--- config.mk ---
export PLATFORM = ihp-sg13g2
export DESIGN_NAME = key_pulse_driver
export DESIGN_NICKNAME = d
export VERILOG_FILES = /design/src/rtl/key_pulse_driver.sv
export SDC_FILE = /design/constraint.sdc
export NUM_CORES = 1
export LEC_CHECK = 0
export ABC_CLOCK_PERIOD_IN_PS = 1220
export BUFFER_PORTS_ARGS = -buffer_cell sg13g2_buf_2
export CAP_MARGIN = 25
export CORE_MARGIN = 20
export CORE_UTILIZATION = 54
export DETAILED_ROUTE_END_ITERATION = 8
export PLACE_DENSITY = 0.84
export SETUP_SLACK_MARGIN = 0.02
export SYNTH_ARGS = -nofsm -noshare
export SYNTH_HDL_FRONTEND = slang
export SYNTH_SLANG_ARGS = --single-unit
--- constraint.sdc ---
create_clock -name clk -period 1.22 [get_ports clk]
set_input_delay 0.061 -clock clk [delete_from_list [all_inputs] [get_ports clk]]
set_output_delay 0.061 -clock clk [all_outputs]
set_load 0.005 [all_outputs]
--- src/rtl/key_pulse_driver.sv ---
// Key pulse driver: turns single-cycle event flags into timed ON/GAP
// pulses on a board output, queueing flags that arrive while busy.
module key_pulse_driver #(
  parameter int                   CNT_WIDTH  = 21,
  parameter logic [CNT_WIDTH-1:0] ON_MAX     = 21'd1_999_999,
  parameter logic [CNT_WIDTH-1:0] GAP_MAX    = 21'd1_999_999,
  parameter int                   PEND_WIDTH = 4
) (
  input  logic                  clk,
  input  logic                  rst_n,
  input  logic                  ev_flag,
  input  logic                  clr,
  output logic                  out_level,
  output logic                  busy,
  output logic [PEND_WIDTH-1:0] pend_cnt,
  output logic                  overflow
);

  typedef enum logic [1:0] {
    IDLE = 2'd0,
    ON   = 2'd1,
    GAP  = 2'd2
  } state_t;

  localparam logic [PEND_WIDTH-1:0] PEND_MAX = '1;

  state_t                state_q;
  state_t                state_d;
  logic [CNT_WIDTH-1:0]  cnt_q;
  logic [CNT_WIDTH-1:0]  cnt_d;
  logic [PEND_WIDTH-1:0] pend_d;
  logic                  ovf_d;

  logic [CNT_WIDTH-1:0]  cnt_inc;
  logic [PEND_WIDTH-1:0] pend_inc;
  logic [PEND_WIDTH-1:0] pend_dec;
  logic                  pend_full;

  assign cnt_inc   = cnt_q + CNT_WIDTH'(1);
  assign pend_inc  = pend_cnt + PEND_WIDTH'(1);
  assign pend_dec  = pend_cnt - PEND_WIDTH'(1);
  assign pend_full = (pend_cnt == PEND_MAX);

  always_comb begin
    state_d = state_q;
    cnt_d   = cnt_q;
    pend_d  = pend_cnt;
    ovf_d   = 1'b0;
    unique case (state_q)
      IDLE: begin
        if (ev_flag) begin
          state_d = ON;
          cnt_d   = '0;
        end
      end
      ON: begin
        if (cnt_q == ON_MAX) begin
          state_d = GAP;
          cnt_d   = '0;
        end else begin
          cnt_d = cnt_inc;
        end
        if (ev_flag) begin
          if (pend_full) ovf_d = 1'b1;
          else           pend_d = pend_inc;
        end
      end
      GAP: begin
        if (cnt_q == GAP_MAX) begin
          cnt_d = '0;
          // A flag on the terminal edge cancels the dequeue
          if (pend_cnt != '0) begin
            state_d = ON;
            pend_d  = ev_flag ? pend_cnt : pend_dec;
          end else if (ev_flag) begin
            state_d = ON;
          end else begin
            state_d = IDLE;
          end
        end else begin
          cnt_d = cnt_inc;
          if (ev_flag) begin
            if (pend_full) ovf_d = 1'b1;
            else           pend_d = pend_inc;
          end
        end
      end
      default: begin
        state_d = IDLE;
        cnt_d   = '0;
        pend_d  = '0;
      end
    endcase
    if (clr) begin
      state_d = IDLE;
      cnt_d   = '0;
      pend_d  = '0;
      ovf_d   = 1'b0;
    end
  end

  always_ff @(posedge clk or negedge rst_n) begin
    if (!rst_n) begin
      state_q   <= IDLE;
      cnt_q     <= '0;
      pend_cnt  <= '0;
      out_level <= 1'b0;
      busy      <= 1'b0;
      overflow  <= 1'b0;
    end else begin
      state_q   <= state_d;
      cnt_q     <= cnt_d;
      pend_cnt  <= pend_d;
      out_level <= (state_d == ON);
      busy      <= (state_d != IDLE);
      overflow  <= ovf_d;
    end
  end

endmodule
---- Word-level counts from Yosys, hierarchy flattened ----
Index checks and enable logic that the tools add are counted.
operators by class
  add/subtract/negate cells ............... 3
  mux-type cells .......................... 23
  eq/ne operators ......................... 9
  reduce and logical (&&, ||, !) cells .... 5
operator list
  kind                                                                 count
  21-bit two-way mux                                                   3
  21-bit one-hot mux with 2 select lines                               1
  4-bit two-way mux                                                    6
  21-bit by 1-bit adder with 21-bit output (second input constant)     1
  21-bit == test (second input constant)                               1
  4-bit one-hot mux with 3 select lines                                1
  2-bit two-way mux                                                    4
  4-bit inequality test (second input constant)                        2
  1-bit two-way mux                                                    6
  2-bit one-hot mux with 3 select lines                                1
  4-bit by 1-bit adder with 4-bit output (second input constant)       1
  2-bit by 1-bit == test with 1-bit output (second input constant)     2
  4-bit == test (second input constant)                                1
  4-bit nonzero test                                                   1
  4-bit by 1-bit subtractor with 4-bit output (second input constant)  1
  3-bit inequality test (second input constant)                        1
  3-bit AND reduction                                                  1
  2-bit == test (second input constant)                                1
  2-bit logical NOT                                                    1
  2-bit inequality test (second input constant)                        1
  1-bit one-hot mux with 2 select lines                                1
  2-bit nonzero test                                                   1
  2-bit OR reduction                                                   1
word-level totals
  word-level logic and storage cells ...... 46
  register bits after elaboration ......... 30

---- Logic depth before layout (Yosys ltp) ----
Gate-level depths: netlist of run 1.
  word-level depth ........................ 6
  gate-level depth with buffers ........... 8

---- Least setup slack after synthesis of run 1 ----
No wires, ideal clock.
  path type ............................... flip-flop to flip-flop
  from .................................... register cnt_q[4]
  to ...................................... register cnt_q[19]
  required time ........................... 1.101 ns
  setup slack ............................. -0.092 ns
  buffers on the path ..................... 0
  library setup time ...................... 0.119 ns
  data arrival time ....................... 1.193 ns
  clock period less this slack ............ 1.312 ns
  cell stages (with the launch flop) ...... 7
  cells stage by stage .................... dfrbpq_1 nand4_1 or3_1 nor3_2 nor2_2 a21o_1 a21o_1
between the ends
  cells in the longest elaborated chain, start to end .. 4
  elaborated cells on any way between the ends .. 5
  those cells by class .................... add/sub (1); eq/ne (1); mux (3)
RTL lines
  element                                                                     RTL line    text
  start, declared                                                             29          logic [CNT_WIDTH-1:0] cnt_q;
  start signal, assigned                                                      112         cnt_q <= cnt_d;
  21-bit by 1-bit adder with 21-bit output or 21-bit == test (tied branches)  39, 57, 69
  21-bit two-way mux *                                                        57, 69
  21-bit one-hot mux with 2 select lines *                                    49          unique case (state_q)
  21-bit two-way mux *                                                        94          if (clr) begin
Mark *: on every way between the ends. The rest lies on a longest branch, timed or not.
A chain may end at the register's enable or synchronous reset.

---- Worst setup path after layout of run 1 ----
  from .................................... register cnt_q[5]
  to ...................................... register cnt_q[12]
Same word-level chain as after synthesis.

==> flow_metrics.tcl, run 1 <==
set metrics [dict create \
    drtIter0Drc 128 \
    routed_wl_um 6540 \
    hp-class "in2reg" \
    metal3WireLength_um 2780 \
    critPathLaunchType "flip-flop" \
    clk_pin_slew_ns 0.04 \
    fin_skew_ns 0.00994 \
    setup_violations 16 \
    io_buffers 10 \
    wl_per_cell_um 22.1 \
    finish.utilization 0.735 \
    syn_area_per_cell_um2 14.7 \
    ys_ff_latch 29 \
    maxSlewViolCount 0 \
    place_worst_setup_slack_ns -0.0929 \
    rows 19 \
    grt_max_degree 9 \
    firstDrtPassIters 4 \
    drv_fanout 0 \
    taps 0 \
    die_area_um2 13800 \
    timing.final.crit_share 1.06 \
    cts_inserted_buffers 9 \
    synth_cell_types 30 \
    drc 0 \
    dp.final_hpwl_um 4730 \
    slew_headroom 0.912 \
    start_util 0.586 \
    power.leakage_nw 115 \
    cts_hold_buf 0 \
    wl_metal2_um 3510 \
    violations "negative setup slack" \
    cts_tree "done" \
    critPathBufInv 3 \
    period_minus_slack_ns 1.29 \
    fmax_mhz 775 \
    track_usage 0.0689 \
    grt_pass1_wl_um 10700 \
    ant_nets 0 \
    dr_wl_metal4_um 248 \
    whs_ns 0.0222 \
    fp.dieH_um 117 \
    antenna_found_initial 0 \
    maxCapViolCount 0 \
    p_per_area_nw_per_um2 501 \
    synth.cell_area_um2 3230 \
    syn_nets 224 \
    clockBufferDepth 2 \
    hold_viol 0 \
    boundaryPins 11 \
    critPathSlowestCell "dfrbpq_2" \
    final_cell_mix "buf_1 (51), o21ai_1 (27), dfrbpq_1 (24), inv_1 (19), buf_2 (18)" \
    yosysWarningCount 1 \
    cpPeakStageDelay_ns 0.19 \
    final_common_cell "buf_1" \
    core_area_um2 5520 \
    crit_fanout 5 \
    clk_latency_ns 0.22 \
    setup_ws_ns -0.0700 \
    critPathCaptureType "flip-flop" \
    viasPerCell 6.16 \
    synthCells 220 \
    gp_congestion 0.471 \
    tightestPinTransition_ns 0.220 \
    dpl.cell_count 266 \
    drive_above_1_share 0.216 \
    grt_pass1_vias 1758 \
    ys_dominant_reg_cell "dfrbpq_1" \
    cts_sinks 29 \
    grt_overflow 0 \
    htreeDepth 3 \
    worstPathCellList "nand4_1, buf_2, nor4_2, buf_2, nand3_1, nor2_1, buf_2, nand3b_1, nand2_1" \
    critPathKind "reg2reg" \
    cp_top_family "simple AND/OR/NAND/NOR gates" \
    nets 296 \
    cp.required_ns 1.32 \
    finalSetupTns_ns -0.747 \
    rsz0062_at_grt "true" \
    status "finished, violations left" \
    die_x_um 117 \
    fin_cells 296 \
    antenna_cells 0 \
    cp.arrival_ns 1.39 \
    cts_root_buffer "buf_4" \
    synthToLayoutAreaGrowth_pct 25.3 \
    ys_seq_area_frac 0.439 \
    worst_path_most_repeated_cell "buf_2" \
    ir_drop_v 0.00243 \
    dr_total_vias 1823 \
]
-- final timing paths --
check	endpoint	startpoint	cells past startpoint	slack (ns)
setup / recovery	cnt_q[12]$_DFFE_PN0P_	cnt_q[5]$_DFFE_PN0P_	9	-0.07
hold / removal	state_q[1]$_DFF_PN0_	clr	2	0.02
setup reg to reg	cnt_q[12]$_DFFE_PN0P_	cnt_q[5]$_DFFE_PN0P_	9	-0.07
hold reg to reg	cnt_q[14]$_DFFE_PN0P_	cnt_q[14]$_DFFE_PN0P_	1	0.33
max in group asynchronous	cnt_q[16]$_DFFE_PN0P_	rst_n	2	0.86
min in group asynchronous	cnt_q[11]$_DFFE_PN0P_	rst_n	1	0.08
-- worst reg2reg max path: cells and delay by family (launching register included) --
family        cells  stage delay (ns)
simple gates      6             0.63
buf+inv           3             0.35
flops             1             0.19
-- cells in the mapped netlist (all sizes together), types with 5 or more instances --
cell type / count / area share
a21oi: 17 / 0.048
nor2: 19 / 0.045
a21o: 9 / 0.035
nor3: 6 / 0.021
o21ai: 27 / 0.076
nand2: 19 / 0.043
dfrbpq: 29 / 0.44
nor2b: 5 / 0.014
nand3: 17 / 0.048
and2: 8 / 0.022
nor4: 5 / 0.030
buf: 10 / 0.023
inv: 16 / 0.027
nand4: 7 / 0.024
-- logic make-up after synthesis --
logic type | share of synthesized area
compound gates | 0.190
xor+xnor | 0.00449
buf+inv | 0.0499
flops | 0.439
mux | 0.0224
simple gates | 0.294
-- final cells by class --
type                            count  area, µm²
Clock buffer                       12        152
Clock inverter                      3       16.3
Fill cell                         255       1460
Inverter                           16       87.1
Multi-Input combinational cell    165       1740
Sequential cell                    29       1430
Timing Repair Buffer               71        630
-- flip-flops by register name, summed over array words and instances, names as in the netlist --
| signal | cells |
|---|---|
| overflow | 1 |
| state_q | 1 |
| busy | 1 |
| out_level | 1 |
| cnt_q | 21 |
| pend_cnt | 4 |
-- routing by layer --
layer | share of wire | vias up | global-route usage
Metal3 | 0.42 | 57 | 0.104
Metal4 | 0.038 | 0 | 0.000685
Metal5 | 0 | - | 0
Metal2 | 0.54 | 815 | 0.182
Metal1 | - | 951 | -
-- power breakdown --
group	switching (mW)	internal [mW]
Sequential	0.0104	1.31
Combinational	0.101	0.0691
Clock	0.237	0.304
Total	0.347	1.68
-- stage by stage --
step	total power [mW]	instance area, µm²
2_1_floorplan	1.43	3280
5_1_grt	2.11	4050
3_5_place_dp	1.49	3670
4_1_cts	2.03	3970
6_report	2.03	4050
3_3_place_gp	1.49	3670
-- what timing repair did --
item | CTS | global route
setup buffers | 12 | 8
setup endpoints to repair | 16 | 28
cloned | 0 | 0
resized for setup | 7 | 13
pin swaps | 13 | 16
Note: power is estimated with default switching activity, not from simulation.
==> run 2: changes to the inputs <==
==> constraint.sdc (replaced) <==
create_clock -name clk -period 1.22 [get_ports clk]
set_input_delay 0.122 -clock clk [delete_from_list [all_inputs] [get_ports clk]]
set_output_delay 0.122 -clock clk [all_outputs]
set_load 0.005 [all_outputs]
==> run 2 against run 1 <==
  * Routed wire length barely moved
  * The run still ends with negative setup slack unresolved
  * Die area is the same
  * Clock power grew 2%
  * Combinational power up 4%
  * Sequential power hardly changed
  * Critical path type unchanged
  * Largest power group unchanged
  * Flip-flop and latch count unchanged
  * Utilization is 0.76 points higher
==> flow_metrics.tcl, run 2 (synthesized netlist as in run 1, its figures left out) <==
set metrics [dict create \
    rsz0062_at_grt "true" \
    dp.final_hpwl_um 4590 \
    ir_drop_v 0.00870 \
    status "finished, violations left" \
    wl_per_cell_um 21.9 \
    tightestPinTransition_ns 0.223 \
    reg.largest.list "cnt_q (21), pend_cnt (4)" \
    gp_congestion 0.471 \
    dr_total_vias 1907 \
    metal4_usage 0 \
    ant_nets 0 \
    fp.dieH_um 117 \
    cp.required_ns 1.31 \
    slew_headroom 0.911 \
    cts_inserted_buffers 9 \
    regMostFlops "cnt_q" \
    finalSetupTns_ns -0.536 \
    grt_max_degree 9 \
    critPathLaunchType "flip-flop" \
    firstDrtPassIters 4 \
    hold_viol 0 \
    maxSlewViolCount 0 \
    fmax_mhz 778 \
    die_x_um 117 \
    drc 0 \
    boundaryPins 11 \
    busiest_layer "Metal2" \
    cp.arrival_ns 1.37 \
    drive_above_1_share 0.228 \
    crit_fanout 5 \
    critPathCaptureType "flip-flop" \
    nets 297 \
    viasPerCell 6.40 \
    routed_wl_um 6530 \
    die_area_um2 13800 \
    drtIter0Drc 134 \
    setup_violations 15 \
    grt_overflow 0 \
    maxCapViolCount 0 \
    grt_pass1_vias 1831 \
    cts_hold_buf 0 \
    grt_use_metal2 0.180 \
    grt_pass1_wl_um 10600 \
    core_area_um2 5520 \
    violations "negative setup slack" \
    rows 19 \
    largest_reg_flops 21 \
    htreeDepth 3 \
    p_per_area_nw_per_um2 501 \
    critPathKind "reg2reg" \
    io_buffers 10 \
    antenna_cells 0 \
    metal3_usage 0.104 \
    setup_ws_ns -0.0646 \
    cts_tree "done" \
    synthToLayoutAreaGrowth_pct 26.6 \
    period_minus_slack_ns 1.28 \
    final_common_cell "buf_1" \
    taps 0 \
    hp-class "in2reg" \
    power.leakage_nw 110 \
    antenna_found_initial 0 \
    timing.final.crit_share 1.05 \
    track_usage 0.0684 \
    cts_sinks 29 \
    finalPower_mw 2.05 \
    clk_latency_ns 0.22 \
    clk_pin_slew_ns 0.04 \
    fin_skew_ns 0.00892 \
    clockBufferDepth 2 \
    cts_root_buffer "buf_4" \
    drv_fanout 0 \
    final_cell_mix "buf_1 (52), o21ai_1 (27), dfrbpq_1 (24), inv_1 (19), buf_2 (18)" \
    start_util 0.586 \
]
-- run 2: path summary, 6_finish.rpt --
path / startpoint / to / slack, ns / depth (start not counted)
max in group asynchronous: rst_n / cnt_q[13]$_DFFE_PN0P_ / 0.77 / 2
min in group asynchronous: rst_n / pend_cnt[2]$_DFFE_PN0P_ / 0.15 / 1
hold reg to reg: cnt_q[14]$_DFFE_PN0P_ / cnt_q[14]$_DFFE_PN0P_ / 0.33 / 1
setup / recovery: cnt_q[5]$_DFFE_PN0P_ / cnt_q[14]$_DFFE_PN0P_ / -0.06 / 9
setup reg to reg: cnt_q[5]$_DFFE_PN0P_ / cnt_q[14]$_DFFE_PN0P_ / -0.06 / 9
hold / removal: clr / state_q[1]$_DFF_PN0_ / 0.1 / 2
-- run 2: report_power, final --
| group | switching [mW] | total, mW | internal [mW] |
|---|---|---|---|
| combinational | 0.104 | 0.176 | 0.0715 |
| clock | 0.240 | 0.553 | 0.313 |
| sequential | 0.0115 | 1.32 | 1.31 |
| total | 0.356 | 2.05 | 1.69 |
-- run 2: metrics by stage --
step / std cells / area, µm² / hold slack, ns / worst slack (ns) / utilization
floorplan: 220 / 3280 / 0.184 / -0.0487 / -
global placement: 269 / 3690 / 0.301 / -0.0253 / 0.670
detailed placement: 269 / 3690 / 0.304 / -0.137 / 0.670
CTS: 291 / 4010 / 0.0767 / -0.0560 / 0.727
global route: 298 / 4090 / 0.0850 / -0.161 / 0.742
finish: 298 / 4090 / 0.0994 / -0.0646 / 0.742
-- run 2: layout make-up --
class	count	area, µm²
sequential	29	1430
clock buffer	13	160
multi-input combinational	165	1760
timing repair buffer	72	644
inverter	16	87.1
clock inverter	3	16.3
fill	264	1420
-- run 2: critical path: stages (launching register included) --
cell	delay, ns
dfrbpq_2	0.19
nand4_1	0.10
buf_2	0.11
nor4_2	0.16
buf_1	0.13
nand3_1	0.12
nor2_1	0.09
buf_2	0.12
nand2_2	0.05
o21ai_1	0.09
-- run 2: timing repair --
| action | 4_1_cts | 5_1_grt |
|---|---|---|
| pin swaps | 25 | 10 |
| setup buffers | 6 | 7 |
| endpoints found under the hold margin | 0 | 0 |
| resized for setup | 16 | 9 |
| cloned | 0 | 0 |
| setup endpoints to repair | 18 | 26 |
-- run 2: routing by layer --
layer	part of all wire	wire, µm	vias up
Metal4	0.050	328	0
Metal1	-	-	955
Metal3	0.43	2790	80
Metal5	0	0	-
Metal2	0.52	3420	872
==> run 3: changes to the inputs <==
- PLACE_DENSITY: 0.84 -> 0.77
- SLEW_MARGIN: default -> 20
==> run 3 against run 2 <==
  * Die area stayed put
  * Sequential power about the same
  * The run still ends with negative setup slack unresolved
  * Critical endpoint is now cnt_q[19]$_DFFE_PN0P_
  * Cell count down 2.7%
  * Non-clock buffer count shrank 8
  * Worst setup slack got worse by 0.022 ns
  * First-iteration DRC count shrank 18%
  * Combinational power down 3%
  * Largest power group unchanged
  * Critical path depth down 1
  * Largest cell class unchanged
==> flow_metrics.tcl, run 3 (synthesized netlist as in run 1, its figures left out) <==
set metrics [dict create \
    antenna_cells 0 \
    cts_sinks 29 \
    cp.required_ns 1.33 \
    rr_startpoint "cnt_q[5]$_DFFE_PN0P_" \
    fmax_mhz 765 \
    status "finished, violations left" \
    drtIter0Drc 110 \
    rsz0062_at_grt "true" \
    die_x_um 117 \
    crit_fanout 4 \
    start_util 0.586 \
    ant_nets 0 \
    maxCapViolCount 0 \
    rows 19 \
    holdPathEnd "state_q[1]$_DFF_PN0_" \
    boundaryPins 11 \
    nFillCells 253 \
    cts_inserted_buffers 9 \
    timing.final.crit_share 1.07 \
    synthToLayoutAreaGrowth_pct 23.0 \
    track_usage 0.0677 \
    r2r_cells 8 \
    hold_depth 2 \
    dr_total_vias 1877 \
    nets 289 \
    ir_drop_v 0.00383 \
    grt_pass1_wl_um 10700 \
    period_minus_slack_ns 1.31 \
    dpl.cell_count 267 \
    drv_fanout 0 \
    fin_skew_ns 0.00705 \
    critPathCaptureType "flip-flop" \
    maxSlewViolCount 0 \
    seqCellArea_um2 1430 \
    cts_root_buffer "buf_4" \
    gp_congestion 0.504 \
    p_per_area_nw_per_um2 515 \
    die_area_um2 13800 \
    drc 0 \
    routed_wl_um 6430 \
    finish.utilization 0.721 \
    wl_per_cell_um 22.2 \
    place_worst_setup_slack_ns -0.118 \
    antenna_found_initial 0 \
    min_from "clr" \
    fp.dieH_um 117 \
    firstDrtPassIters 4 \
    htreeDepth 3 \
    setup_violations 17 \
    reg2reg_to "cnt_q[19]$_DFFE_PN0P_" \
    taps 0 \
    grt_overflow 0 \
    hold_viol 0 \
    dp.final_hpwl_um 4920 \
    reg.largest.list "cnt_q (21), pend_cnt (4)" \
    critPathLaunchType "flip-flop" \
    clk_latency_ns 0.23 \
    finalSetupTns_ns -0.690 \
    cp.arrival_ns 1.42 \
    fin_cells 290 \
    cts_tree "done" \
    core_area_um2 5520 \
    power.leakage_nw 119 \
    hp-class "in2reg" \
    final_common_cell "buf_1" \
    multi_input_area_um2 1750 \
    violations "negative setup slack" \
    grt_max_degree 9 \
    viasPerCell 6.47 \
    drive_above_1_share 0.221 \
    regMostFlops "cnt_q" \
    grt_pass1_vias 1835 \
    setup_ws_ns -0.0867 \
    clockBufferDepth 2 \
    tightestPinTransition_ns 0.245 \
    r2r_setup_slack_ns -0.09 \
    final_cell_mix "buf_1 (46), o21ai_1 (27), dfrbpq_1 (24), inv_1 (19), buf_2 (19)" \
    io_buffers 10 \
    largest_reg_flops 21 \
    clk_pin_slew_ns 0.04 \
    slew_headroom 0.902 \
    critPathKind "reg2reg" \
]
run 3: changes by cell type in the layout (fill, tap and decap cells not counted), sizes merged:
| cell | previous run | this run |
|---|---|---|
| buf | 85 | 77 |
run 3: critical path: stages (launching register included):
cell and delay [ns]:
dfrbpq_2 0.19, nand4_1 0.19, or3_1 0.24, buf_1 0.10
nor4_2 0.12, buf_2 0.15, buf_2 0.09, nor4_2 0.03
a21o_1 0.10
run 3: how the worst max path moves through the flow:
stage | from | to | slack [ns] | cells past startpoint
after floorplan | cnt_q[1]$_DFFE_PN0P_ | cnt_q[19]$_DFFE_PN0P_ | -0.05 | 6
after global placement | cnt_q[1]$_DFFE_PN0P_ | pend_cnt[3]$_DFFE_PN0P_ | -0.02 | 7
after detailed placement | cnt_q[5]$_DFFE_PN0P_ | cnt_q[18]$_DFFE_PN0P_ | -0.12 | 7
after CTS | cnt_q[6]$_DFFE_PN0P_ | cnt_q[16]$_DFFE_PN0P_ | -0.07 | 8
after global routing | cnt_q[4]$_DFFE_PN0P_ | cnt_q[16]$_DFFE_PN0P_ | -0.18 | 8
final | cnt_q[5]$_DFFE_PN0P_ | cnt_q[19]$_DFFE_PN0P_ | -0.09 | 8
run 3: final cells by class:
cell class	count	share of cell area
Clock inverter	3	0.00411
Inverter	16	0.0219
Timing Repair Buffer	64	0.135
Multi-Input combinational cell	165	0.439
Sequential cell	29	0.359
Clock buffer	13	0.0401
run 3: stage by stage:
| step | power [mW] | cell area (µm²) | hold slack (ns) |
|---|---|---|---|
| final | 2.05 | 3980 | 0.0959 |
| after global routing | 2.11 | 3980 | 0.0754 |
| after CTS | 2.05 | 3880 | 0.0812 |
| after detailed placement | 1.49 | 3630 | 0.318 |
| after global placement | 1.48 | 3630 | 0.301 |
| after floorplan | 1.43 | 3280 | 0.184 |
run 3: layer usage:
layer	track usage	wire [µm]	vias to the layer above
Metal3	0.0990	2580	84
Metal5	0	22	-
Metal1	-	-	939
Metal4	0.00171	462	3
Metal2	0.181	3370	851
run 3: timing repair:
item,4_1_cts,5_1_grt
pin swaps,16,14
endpoints found under the setup margin,19,27
resized for setup,8,15
hold buffers,0,0
setup buffers,3,4
run 3: report_power, final:
group,total (mW),internal (mW),switching [mW]
Sequential,1.32,1.31,0.00971
Combinational,0.171,0.0679,0.103
Clock,0.557,0.313,0.244
Total,2.05,1.69,0.357
